==> src/rtl/frame_buf_ctrl.sv <==
// Frame-aware circular buffer controller around a dual-port RAM.
// Commits clean frames, rolls back errored ones, streams frames out whole.
module frame_buf_ctrl #(
  parameter int WIDTH      = 8,
  parameter int WORDS      = 1024,
  parameter int ADDR_WIDTH = $clog2(WORDS),
  parameter int LEN_DEPTH  = 16,
  parameter int RD_LAT     = 2
) (
  input  logic                         iclk,
  input  logic                         irst,
  input  logic [WIDTH-1:0]             idata,
  input  logic                         ival,
  input  logic                         isop,
  input  logic                         ieop,
  input  logic                         ierr,
  output logic [WIDTH-1:0]             owr_data,
  output logic [ADDR_WIDTH-1:0]        owr_addr,
  output logic                         owr_ena,
  output logic [ADDR_WIDTH-1:0]        ord_addr,
  output logic                         ord_ena,
  input  logic [WIDTH-1:0]             iram_data,
  input  logic                         iram_val,
  input  logic                         istart,
  output logic                         oframe_avail,
  output logic [$clog2(LEN_DEPTH):0]   oframe_cnt,
  output logic [ADDR_WIDTH:0]          ofree,
  output logic [WIDTH-1:0]             odata,
  output logic                         oval,
  output logic                         osop,
  output logic                         oeop,
  output logic                         odrop
);

  localparam int PW = ADDR_WIDTH + 1;
  localparam int LA = $clog2(LEN_DEPTH);
  localparam int CW = LA + 1;

  typedef enum logic [1:0] {W_IDLE, W_FRAME, W_DROP} wstate_t;
  typedef enum logic {R_IDLE, R_READ} rstate_t;

  wstate_t ws, ws_n;
  rstate_t rs, rs_n;

  logic [PW-1:0] wr_ptr, wr_ptr_n;
  logic [PW-1:0] frm_start, frm_start_n;
  logic [PW-1:0] len, len_n;
  logic [PW-1:0] rd_ptr, rem;
  logic [PW-1:0] free, base, base_free, wr_at;
  logic          push, pop, drop, wr_en;
  logic          start, cont, absorb;
  logic          rd_en, sop_t, eop_t, first;

  logic [PW-1:0] len_mem [LEN_DEPTH];
  logic [CW-1:0] lf_wp, lf_rp, lf_cnt;
  logic          lf_full;

  logic [2:0]    tag_pipe [RD_LAT];
  logic [2:0]    tag;

  assign lf_cnt  = lf_wp - lf_rp;
  assign lf_full = lf_cnt == CW'(LEN_DEPTH);
  assign free    = PW'(WORDS) - (wr_ptr - rd_ptr);

  // A restart mid-frame reuses the aborted frame's start address
  assign base      = (ws == W_FRAME) ? frm_start : wr_ptr;
  assign base_free = PW'(WORDS) - (base - rd_ptr);

  assign start  = ival & isop & (ws != W_DROP);
  assign cont   = ival & ~isop & (ws == W_FRAME);
  assign absorb = ival & (ws == W_DROP);

  always_comb begin
    ws_n        = ws;
    wr_ptr_n    = wr_ptr;
    frm_start_n = frm_start;
    len_n       = len;
    push        = 1'b0;
    drop        = 1'b0;
    wr_en       = 1'b0;
    wr_at       = wr_ptr;
    unique case (1'b1)
      start: begin
        drop        = (ws == W_FRAME);
        frm_start_n = base;
        len_n       = PW'(1);
        wr_ptr_n    = base;
        if (lf_full || base_free == '0) begin
          ws_n = W_DROP;
          if (ieop) begin
            drop = 1'b1;
            ws_n = W_IDLE;
          end
        end else begin
          wr_en    = 1'b1;
          wr_at    = base;
          wr_ptr_n = base + 1'b1;
          ws_n     = W_FRAME;
          if (ieop) begin
            ws_n = W_IDLE;
            if (ierr) begin
              drop     = 1'b1;
              wr_ptr_n = base;
            end else begin
              push = 1'b1;
            end
          end
        end
      end
      cont: begin
        if (free == '0) begin
          ws_n = W_DROP;
          if (ieop) begin
            drop     = 1'b1;
            wr_ptr_n = frm_start;
            ws_n     = W_IDLE;
          end
        end else begin
          wr_en    = 1'b1;
          wr_ptr_n = wr_ptr + 1'b1;
          len_n    = len + 1'b1;
          if (ieop) begin
            ws_n = W_IDLE;
            if (ierr) begin
              drop     = 1'b1;
              wr_ptr_n = frm_start;
            end else begin
              push = 1'b1;
            end
          end
        end
      end
      absorb: begin
        if (ieop) begin
          drop     = 1'b1;
          wr_ptr_n = frm_start;
          ws_n     = W_IDLE;
        end
      end
      default: ;
    endcase
  end

  always_comb begin
    rs_n  = rs;
    pop   = 1'b0;
    rd_en = 1'b0;
    sop_t = 1'b0;
    eop_t = 1'b0;
    unique case (rs)
      R_IDLE: begin
        if (istart && lf_cnt != '0) begin
          pop  = 1'b1;
          rs_n = R_READ;
        end
      end
      R_READ: begin
        rd_en = 1'b1;
        sop_t = first;
        eop_t = (rem == PW'(1));
        if (rem == PW'(1)) rs_n = R_IDLE;
      end
      default: rs_n = R_IDLE;
    endcase
  end

  always_ff @(posedge iclk) begin
    if (irst) begin
      ws        <= W_IDLE;
      rs        <= R_IDLE;
      wr_ptr    <= '0;
      frm_start <= '0;
      len       <= '0;
      rd_ptr    <= '0;
      rem       <= '0;
      first     <= 1'b0;
      lf_wp     <= '0;
      lf_rp     <= '0;
      odrop     <= 1'b0;
      for (int i = 0; i < RD_LAT; i++) tag_pipe[i] <= '0;
    end else begin
      ws        <= ws_n;
      rs        <= rs_n;
      wr_ptr    <= wr_ptr_n;
      frm_start <= frm_start_n;
      len       <= len_n;
      odrop     <= drop;
      if (push) lf_wp <= lf_wp + 1'b1;
      if (pop) begin
        lf_rp <= lf_rp + 1'b1;
        rem   <= len_mem[lf_rp[LA-1:0]];
        first <= 1'b1;
      end else if (rd_en) begin
        rem   <= rem - 1'b1;
        first <= 1'b0;
      end
      if (rd_en) rd_ptr <= rd_ptr + 1'b1;
      tag_pipe[0] <= {rd_en, sop_t, eop_t};
      for (int i = 1; i < RD_LAT; i++) tag_pipe[i] <= tag_pipe[i-1];
    end
  end

  always_ff @(posedge iclk) begin
    if (push) len_mem[lf_wp[LA-1:0]] <= len_n;
  end

  assign owr_data     = idata;
  assign owr_addr     = wr_at[ADDR_WIDTH-1:0];
  assign owr_ena      = wr_en;
  assign ord_addr     = rd_ptr[ADDR_WIDTH-1:0];
  assign ord_ena      = rd_en;
  assign oframe_avail = lf_cnt != '0;
  assign oframe_cnt   = lf_cnt;
  assign ofree        = free;

  // The tag valid bit masks stale RAM valids after reset
  assign tag   = tag_pipe[RD_LAT-1];
  assign odata = iram_data;
  assign oval  = iram_val & tag[2];
  assign osop  = oval & tag[1];
  assign oeop  = oval & tag[0];

endmodule

==> config.mk <==
export PLATFORM = ihp-sg13g2
export DESIGN_NAME = frame_buf_ctrl
export DESIGN_NICKNAME = d
export VERILOG_FILES = /design/src/rtl/frame_buf_ctrl.sv
export SDC_FILE = /design/constraint.sdc
export NUM_CORES = 1
export LEC_CHECK = 0
export ABC_AREA = 0
export BUFFER_PORTS_ARGS = -buffer_cell sg13g2_buf_2
export CORE_MARGIN = 22
export CORE_UTILIZATION = 40
export CTS_BUF_LIST = sg13g2_buf_16
export DETAILED_ROUTE_END_ITERATION = 8
export PLACE_DENSITY = 0.64
export SLEW_MARGIN = 0
export SYNTH_ARGS = -nofsm -noshare
export SYNTH_HDL_FRONTEND = slang
export SYNTH_SLANG_ARGS = --single-unit
export TNS_END_PERCENT = 100
==> constraint.sdc <==
create_clock -name iclk -period 7.4 [get_ports iclk]
set_input_delay 0.37 -clock iclk [delete_from_list [all_inputs] [get_ports iclk]]
set_output_delay 0.37 -clock iclk [all_outputs]
set_load 0.02 [all_outputs]
==> results.ini, run 1 <==
[outcome]
outcome = finished, final reports clean

[timing]
fin_ws_ps = 3780
hold_viol_final = 0
tightest_slew_ps = 575
period_share_pct = 48.9
skew_ps = 12.2
hold_ws_ps = 254
fin_crit_ps = 3620
drv_fanout = 0
rsz0062_at_grt = no
finalSetupViolCount = 0
max_slew_margin_pct = 77.1
fmax_mhz = 276
finalMaxSlewViolations = 0
fin_tns_setup_ps = 0

[clocking]
ctsResizeCount = 0
postCtsHoldBufs = 0
cts_sinks = 256
numCtsBuffers = 41
root_buffer = buf_16
post-cts-setup-buffers = 0
clk_latency_ps = 260
htreeDepth = 3
cts_tree = done
cts.clk_slew.worst_paths_ps = 20
cts_buffer_depth = 3

[grt]
grt.metal3_usage_pct = 11.5
track_usage_pct = 7.01
grt_pass1_wl_um = 74200
grt_max_degree = 9
grtUsagemetal2_pct = 17.0
grt_pass1_vias = 10500
grt_use_metal4_pct = 0.0957
antenna_found_initial = 0
grt.busiest_layer = Metal2
grt.overflow.total = 0

[setup_path]
crit_end = len_mem[3][10]
cpMostUsedCell = a221oi_1
path_class = reg2reg
slowest_stage = a221oi_1
reg2reg_slack_ps = 3780
arrival_ps = 3750
rr_worst_depth = 14
crit_required_ps = 7530
path_cells = inv_1, a221oi_1, o21ai_1, a221oi_1, xnor2_1, a221oi_1, or4_1, a21oi_2, inv_8, buf_1, nand4_1, nor3_2, buf_1, mux2_1
critical_path_peak_fanout = 8
end_kind = register
cp-start-kind = register
worst-path-stages = 14
cp_num_buf_inv = 4
rr_startpoint = rd_ptr[2]
path_delay_family = compound AO/OA/AOI/OAI gates
worst_r2r_endpoint = len_mem[3][10]
critical-path-max-stage-delay_ps = 470
crit_start = rd_ptr[2]

[placement]
dp.cells = 1581
placed_area_mm2 = 0.0279
dpl.hpwl_um = 36900
globalplace.congestion = 0.485
pre_cts_ws_ps = 3810
io_buffers = 50

[floorplanning]
rows = 67
die-area_mm2 = 0.0902
die_h_um = 300
die_x_um = 300
coreArea_mm2 = 0.0648
ios = 83
initial_utilization_pct = 40.6
taps = 0

[synth]
synthCells = 1322
yosysMostFrequentCell = dfrbpq_1
yosys_warnings = 1
seq_area_frac_synth_pct = 47.7
ys_top_cells_by_count = 256 x dfrbpq_1, 222 x mux2_1, 107 x nor2_1
avgSynthCellArea_um2 = 19.9
netlist.area_leader.share_pct = 47.7
synth_area_leaders = dfrbpq_1 48%, mux2_1 15%, mux4_1 8.0%, nor2_1 3.0%, xnor2_1 2.9%
synth_top_cell_by_area = dfrbpq_1
yosys.cell_types.count = 40
netlist_area_mm2 = 0.0263
synthFlopType = dfrbpq_1
ys_seq_elements = 256

[layout]
post-route-cell-area_mm2 = 0.0298
nets = 1648
post-route-util_pct = 45.9
multi_input_area_mm2 = 0.0121
instances_no_fill = 1622
area_growth_pct = 13.3
layout-drive-gt1-share_pct = 6.84
n_antenna_cell = 0
nFillCells = 3709
seq_area_mm2 = 0.0125

[route]
drt-total-wl_um = 48300
vias = 9962
drtIter0Drc = 481
wl_per_cell_um = 29.8
antenna_left = 0
firstDrtPassIters = 4
viasPerCell = 6.14
drc = 0

[power]
total_power_mw = 3.88
powerDensity_mw_per_mm2 = 130
irDropWorstVdd_v = 0.00207
leakage_nw = 2350

[min_path]
hold_path.class = reg2reg

[flow_run]
maxCapViolCount = 0

flip-flops by register name, indices dropped and copies added (netlist names), named ones only:
name,flops
len_mem,176
frm_start,11
len,11
rd_ptr,11
rem,11
wr_ptr,11
tag_pipe,6
lf_rp,5
lf_wp,5
ws,2
first,1
odrop,1
rs,1
routing by layer:
layer	part of all wire (%)	routed length [um]	up-vias
Metal1	-	-	5212
Metal2	52	25000	4577
Metal3	46	22200	173
Metal4	2.2	1080	0
Metal5	0	0	-
worst register-to-register path: cells and delay by family, from the launching register on:
family	cells	stage delay (ps)
mux	1	230
xor+xnor	1	150
flops	1	240
buf+inv	4	650
compound gates	5	1400
simple gates	3	840
worst min-delay path by stage:
stage                   startpoint             end  slack (ps)  cells past startpoint
global placement    tag_pipe[0][1]  tag_pipe[0][4]         250                      1
floorplan           tag_pipe[0][0]  tag_pipe[0][3]         250                      1
global route        tag_pipe[0][2]  tag_pipe[0][5]         260                      1
finish              tag_pipe[0][1]  tag_pipe[0][4]         250                      1
CTS                 tag_pipe[0][1]  tag_pipe[0][4]         260                      1
detailed placement  tag_pipe[0][1]  tag_pipe[0][4]         250                      1
area by class of cell:
type	count	area share, %
Tie cell	256	6.24
Multi-Input combinational cell	873	40.5
Inverter	40	0.792
Clock buffer	41	6.25
Sequential cell	256	42.1
Timing Repair Buffer	156	4.11
cells in the final DEF (no fill, tap or decap), types with 2 or more instances in the layout:
| cell | count |
|---|---|
| a22oi_1 | 11 |
| buf_2 | 50 |
| nor4_2 | 4 |
| dfrbpq_1 | 256 |
| a21oi_1 | 47 |
| and3_1 | 6 |
| or4_1 | 3 |
| mux2_1 | 222 |
| nor2b_1 | 20 |
| nor4_1 | 5 |
| and4_1 | 6 |
| tiehi | 256 |
| nand2_1 | 60 |
| and2_1 | 32 |
| a21o_1 | 21 |
| or2_1 | 8 |
| inv_1 | 36 |
| buf_1 | 106 |
| nand2b_1 | 21 |
| xnor2_1 | 53 |
| nand4_1 | 16 |
| mux4_1 | 55 |
| nor3_2 | 4 |
| nor3_1 | 28 |
| nand3b_1 | 7 |
| a221oi_1 | 17 |
| nand3_1 | 29 |
| a21oi_2 | 2 |
| o21ai_1 | 62 |
| xor2_1 | 18 |
| nor2_1 | 107 |
| buf_16 | 41 |
| inv_2 | 3 |
| nor2_2 | 4 |
| or3_1 | 3 |
kinds of logic after synthesis:
group / after synthesis / share of synthesized area, %
AOI/OAI and AO/OA: 160 / 6.28
xor gates and xnor gates: 71 / 3.92
buffers and inverters: 192 / 6.38
DFF: 256 / 47.7
muxes: 277 / 23.3
other: 1 / 0.0276
and+or+nand+nor: 365 / 12.4
where the power goes:
group	internal (mW)	switching, mW
clock	0.807	0.415
combinational	0.291	0.376
sequential	1.95	0.0394
No activity file was read; power rests on OpenSTA's default activity.
==> run 2: changes to the inputs <==
Settings changed: PLACE_DENSITY 0.64 to 0.67.
Clock period 7.4 ns to 2.9 ns, I/O delays scaled along.
==> results.ini, run 2 (same netlist as run 1, synthesis figures left out) <==
[power]
power_frac_seq_pct = 51.2  ; about the same
leakage_nw = 2330  ; -0.75%
powerDensity_mw_per_mm2 = 328  ; +150%
p_int_mw = 7.81  ; +160%
clkPwrFrac_pct = 31.3  ; -0.2 points
p_comb_share_pct = 17.6  ; +0.4 points
p_sw_share_pct = 21.3  ; -0.024 points
p_sw_mw = 2.12  ; +160%
irDropWorstVdd_v = 0.00683  ; +230%

[clocking]
root_buffer = buf_16
cts_sinks = 256  ; unchanged
cts_buffer_depth = 3  ; unchanged
postCtsHoldBufs = 0  ; unchanged
htreeDepth = 3  ; unchanged
cts.clk_slew.worst_paths_ps = 20  ; about the same
numCtsBuffers = 41  ; unchanged
cts_tree = done
clk_latency_ps = 260  ; about the same

[floorplanning]
initial_utilization_pct = 40.6  ; unchanged
rows = 67  ; unchanged
ios = 83  ; unchanged
die_h_um = 300  ; unchanged
taps = 0  ; unchanged
die_x_um = 300  ; unchanged
coreArea_mm2 = 0.0648  ; unchanged
die-area_mm2 = 0.0902  ; unchanged

[layout]
instances_no_fill = 1668  ; +2.8%
n_antenna_cell = 0  ; unchanged
layout-drive-gt1-share_pct = 8.81  ; +2.0 points
post-route-cell-area_mm2 = 0.0303  ; +1.8%
largest_register_ffs = 176  ; unchanged
post-route-util_pct = 46.8  ; +0.83 points
area_growth_pct = 15.3
layout_common_cells = 256 x dfrbpq_1, 256 x tiehi, 221 x mux2_1
nets = 1694  ; +2.8%

[setup_path]
crit_end = len_mem[6][9]
rr_startpoint = ws[0]
rr_worst_depth = 16  ; +2
crit_start = ws[0]
end_kind = register
path_cells = nor2b_1, buf_8, buf_2, buf_2, mux2_1, o21ai_1, nand2_1, a221oi_1, or2_1, a221oi_1, a21oi_2, inv_8, buf_1, nand4_1, buf_1, mux2_1
worst_r2r_endpoint = len_mem[6][9]
arrival_ps = 2840  ; -910 ps
critical_path_peak_fanout = 8  ; unchanged
critical-path-max-stage-delay_ps = 260  ; -210 ps
cp-start-kind = register
reg2reg_slack_ps = 190  ; -3590 ps
path_class = reg2reg
crit_required_ps = 3030  ; -4500 ps
slowest_stage = a221oi_1

[timing]
max_slew_margin_pct = 81.8  ; +4.7 points
fin_crit_ps = 2710  ; -911 ps
finalSetupViolCount = 0  ; unchanged
tightest_slew_ps = 457  ; -118 ps
drv_fanout = 0  ; unchanged
finalMaxSlewViolations = 0  ; unchanged
period_share_pct = 93.4  ; +45 points
fmax_mhz = 369  ; +34%
fin_ws_ps = 190  ; -3590 ps
fin_tns_setup_ps = 0  ; unchanged
hold_viol_final = 0  ; unchanged
skew_ps = 10.1  ; -2.06 ps

[placement]
dp.cells = 1616  ; +2.2%
dpl.hpwl_um = 38200  ; +3.7%
globalplace.congestion = 0.486  ; +0.35%
io_buffers = 50  ; unchanged
placed_area_mm2 = 0.0283  ; +1.3%
pre_cts_ws_ps = 21.2  ; -3780 ps

[route]
viasPerCell = 6.15  ; +0.19%
drt-total-wl_um = 49400  ; +2.2%
drc = 0  ; unchanged
wl_metal2_um = 25500  ; +1.8%
antenna_left = 0  ; unchanged
firstDrtPassIters = 5  ; +1
metal4_length_um = 1640  ; +53%
vias = 10300  ; +3.0%
wl_metal3_um = 22200  ; +0.22%
wl_per_cell_um = 29.6  ; -0.60%
drtIter0Drc = 516  ; +7.3%

[grt]
grt_max_degree = 9  ; unchanged
grt_pass1_vias = 10500  ; +0.15%
grtUsagemetal2_pct = 17.3  ; +0.26 points
grt_pass1_wl_um = 75000  ; +1.1%
track_usage_pct = 7.09  ; +0.078 points
grt_use_metal4_pct = 0.210  ; +0.11 points
grt.busiest_layer = Metal2
grt.overflow.total = 0  ; unchanged
grt.metal3_usage_pct = 11.5  ; -0.015 points
antenna_found_initial = 0  ; unchanged

[outcome]
outcome = finished, final reports clean

[min_path]
hold_path.class = in2reg
hold_start = istart

[flow_run]
maxCapViolCount = 0  ; unchanged

==> run 2: worst min-delay path by stage <==
stage | end | slack (ps) | cells after the start
finish | first | 110 | 3
global route | first | 90 | 3
CTS | first | 70 | 3
detailed placement | tag_pipe[0][3] | 250 | 1
global placement | tag_pipe[0][5] | 250 | 1
floorplan | tag_pipe[0][3] | 250 | 1
==> run 2: power by group through the flow <==
| stage | logic, mW | registers (mW) | clock network, mW |
|---|---|---|---|
| after floorplan | 1.34 | 5.07 | 0 |
| after CTS | 1.74 | 5.08 | 3.13 |
| final | 1.74 | 5.08 | 3.10 |
| after detailed placement | 1.73 | 5.12 | 0 |
| after global placement | 1.72 | 5.12 | 0 |
| after global routing | 1.91 | 5.09 | 3.26 |
==> run 2: worst max-delay path, delay by kind of cell (launching register included) <==
| kind | cells | cell delay, ps |
|---|---|---|
| buf+inv | 6 | 770 |
| mux | 2 | 430 |
| flops | 1 | 190 |
| simple gates | 4 | 490 |
| compound gates | 4 | 690 |
==> run 2: final cells by class <==
cell class              count  area, um2
clock buffers              41       1860
fillers                  3664      34500
inverters                  40        236
multi-input cells         873      12100
flip-flops and latches    256      12500
tie cells                 256       1860
repair buffers            202       1740
==> run 2: timing repair <==
item / 4_1_cts / 5_1_grt
gates resized for setup: 0 / 18
setup buffers: 0 / 11
setup endpoints to repair: 0 / 158
==> run 2: per-layer routing <==
metal	vias up	share of wire, %
Metal1	5305	-
Metal2	4725	52
Metal3	232	45
Metal4	2	3.3
Metal5	-	0.024
==> run 2: through the flow <==
stage	hold WS (ps)	power, mW
final	110	9.93
after global routing	90.1	10.3
after CTS	70.1	9.96
after detailed placement	251	6.85
after global placement	250	6.83
after floorplan	246	6.41
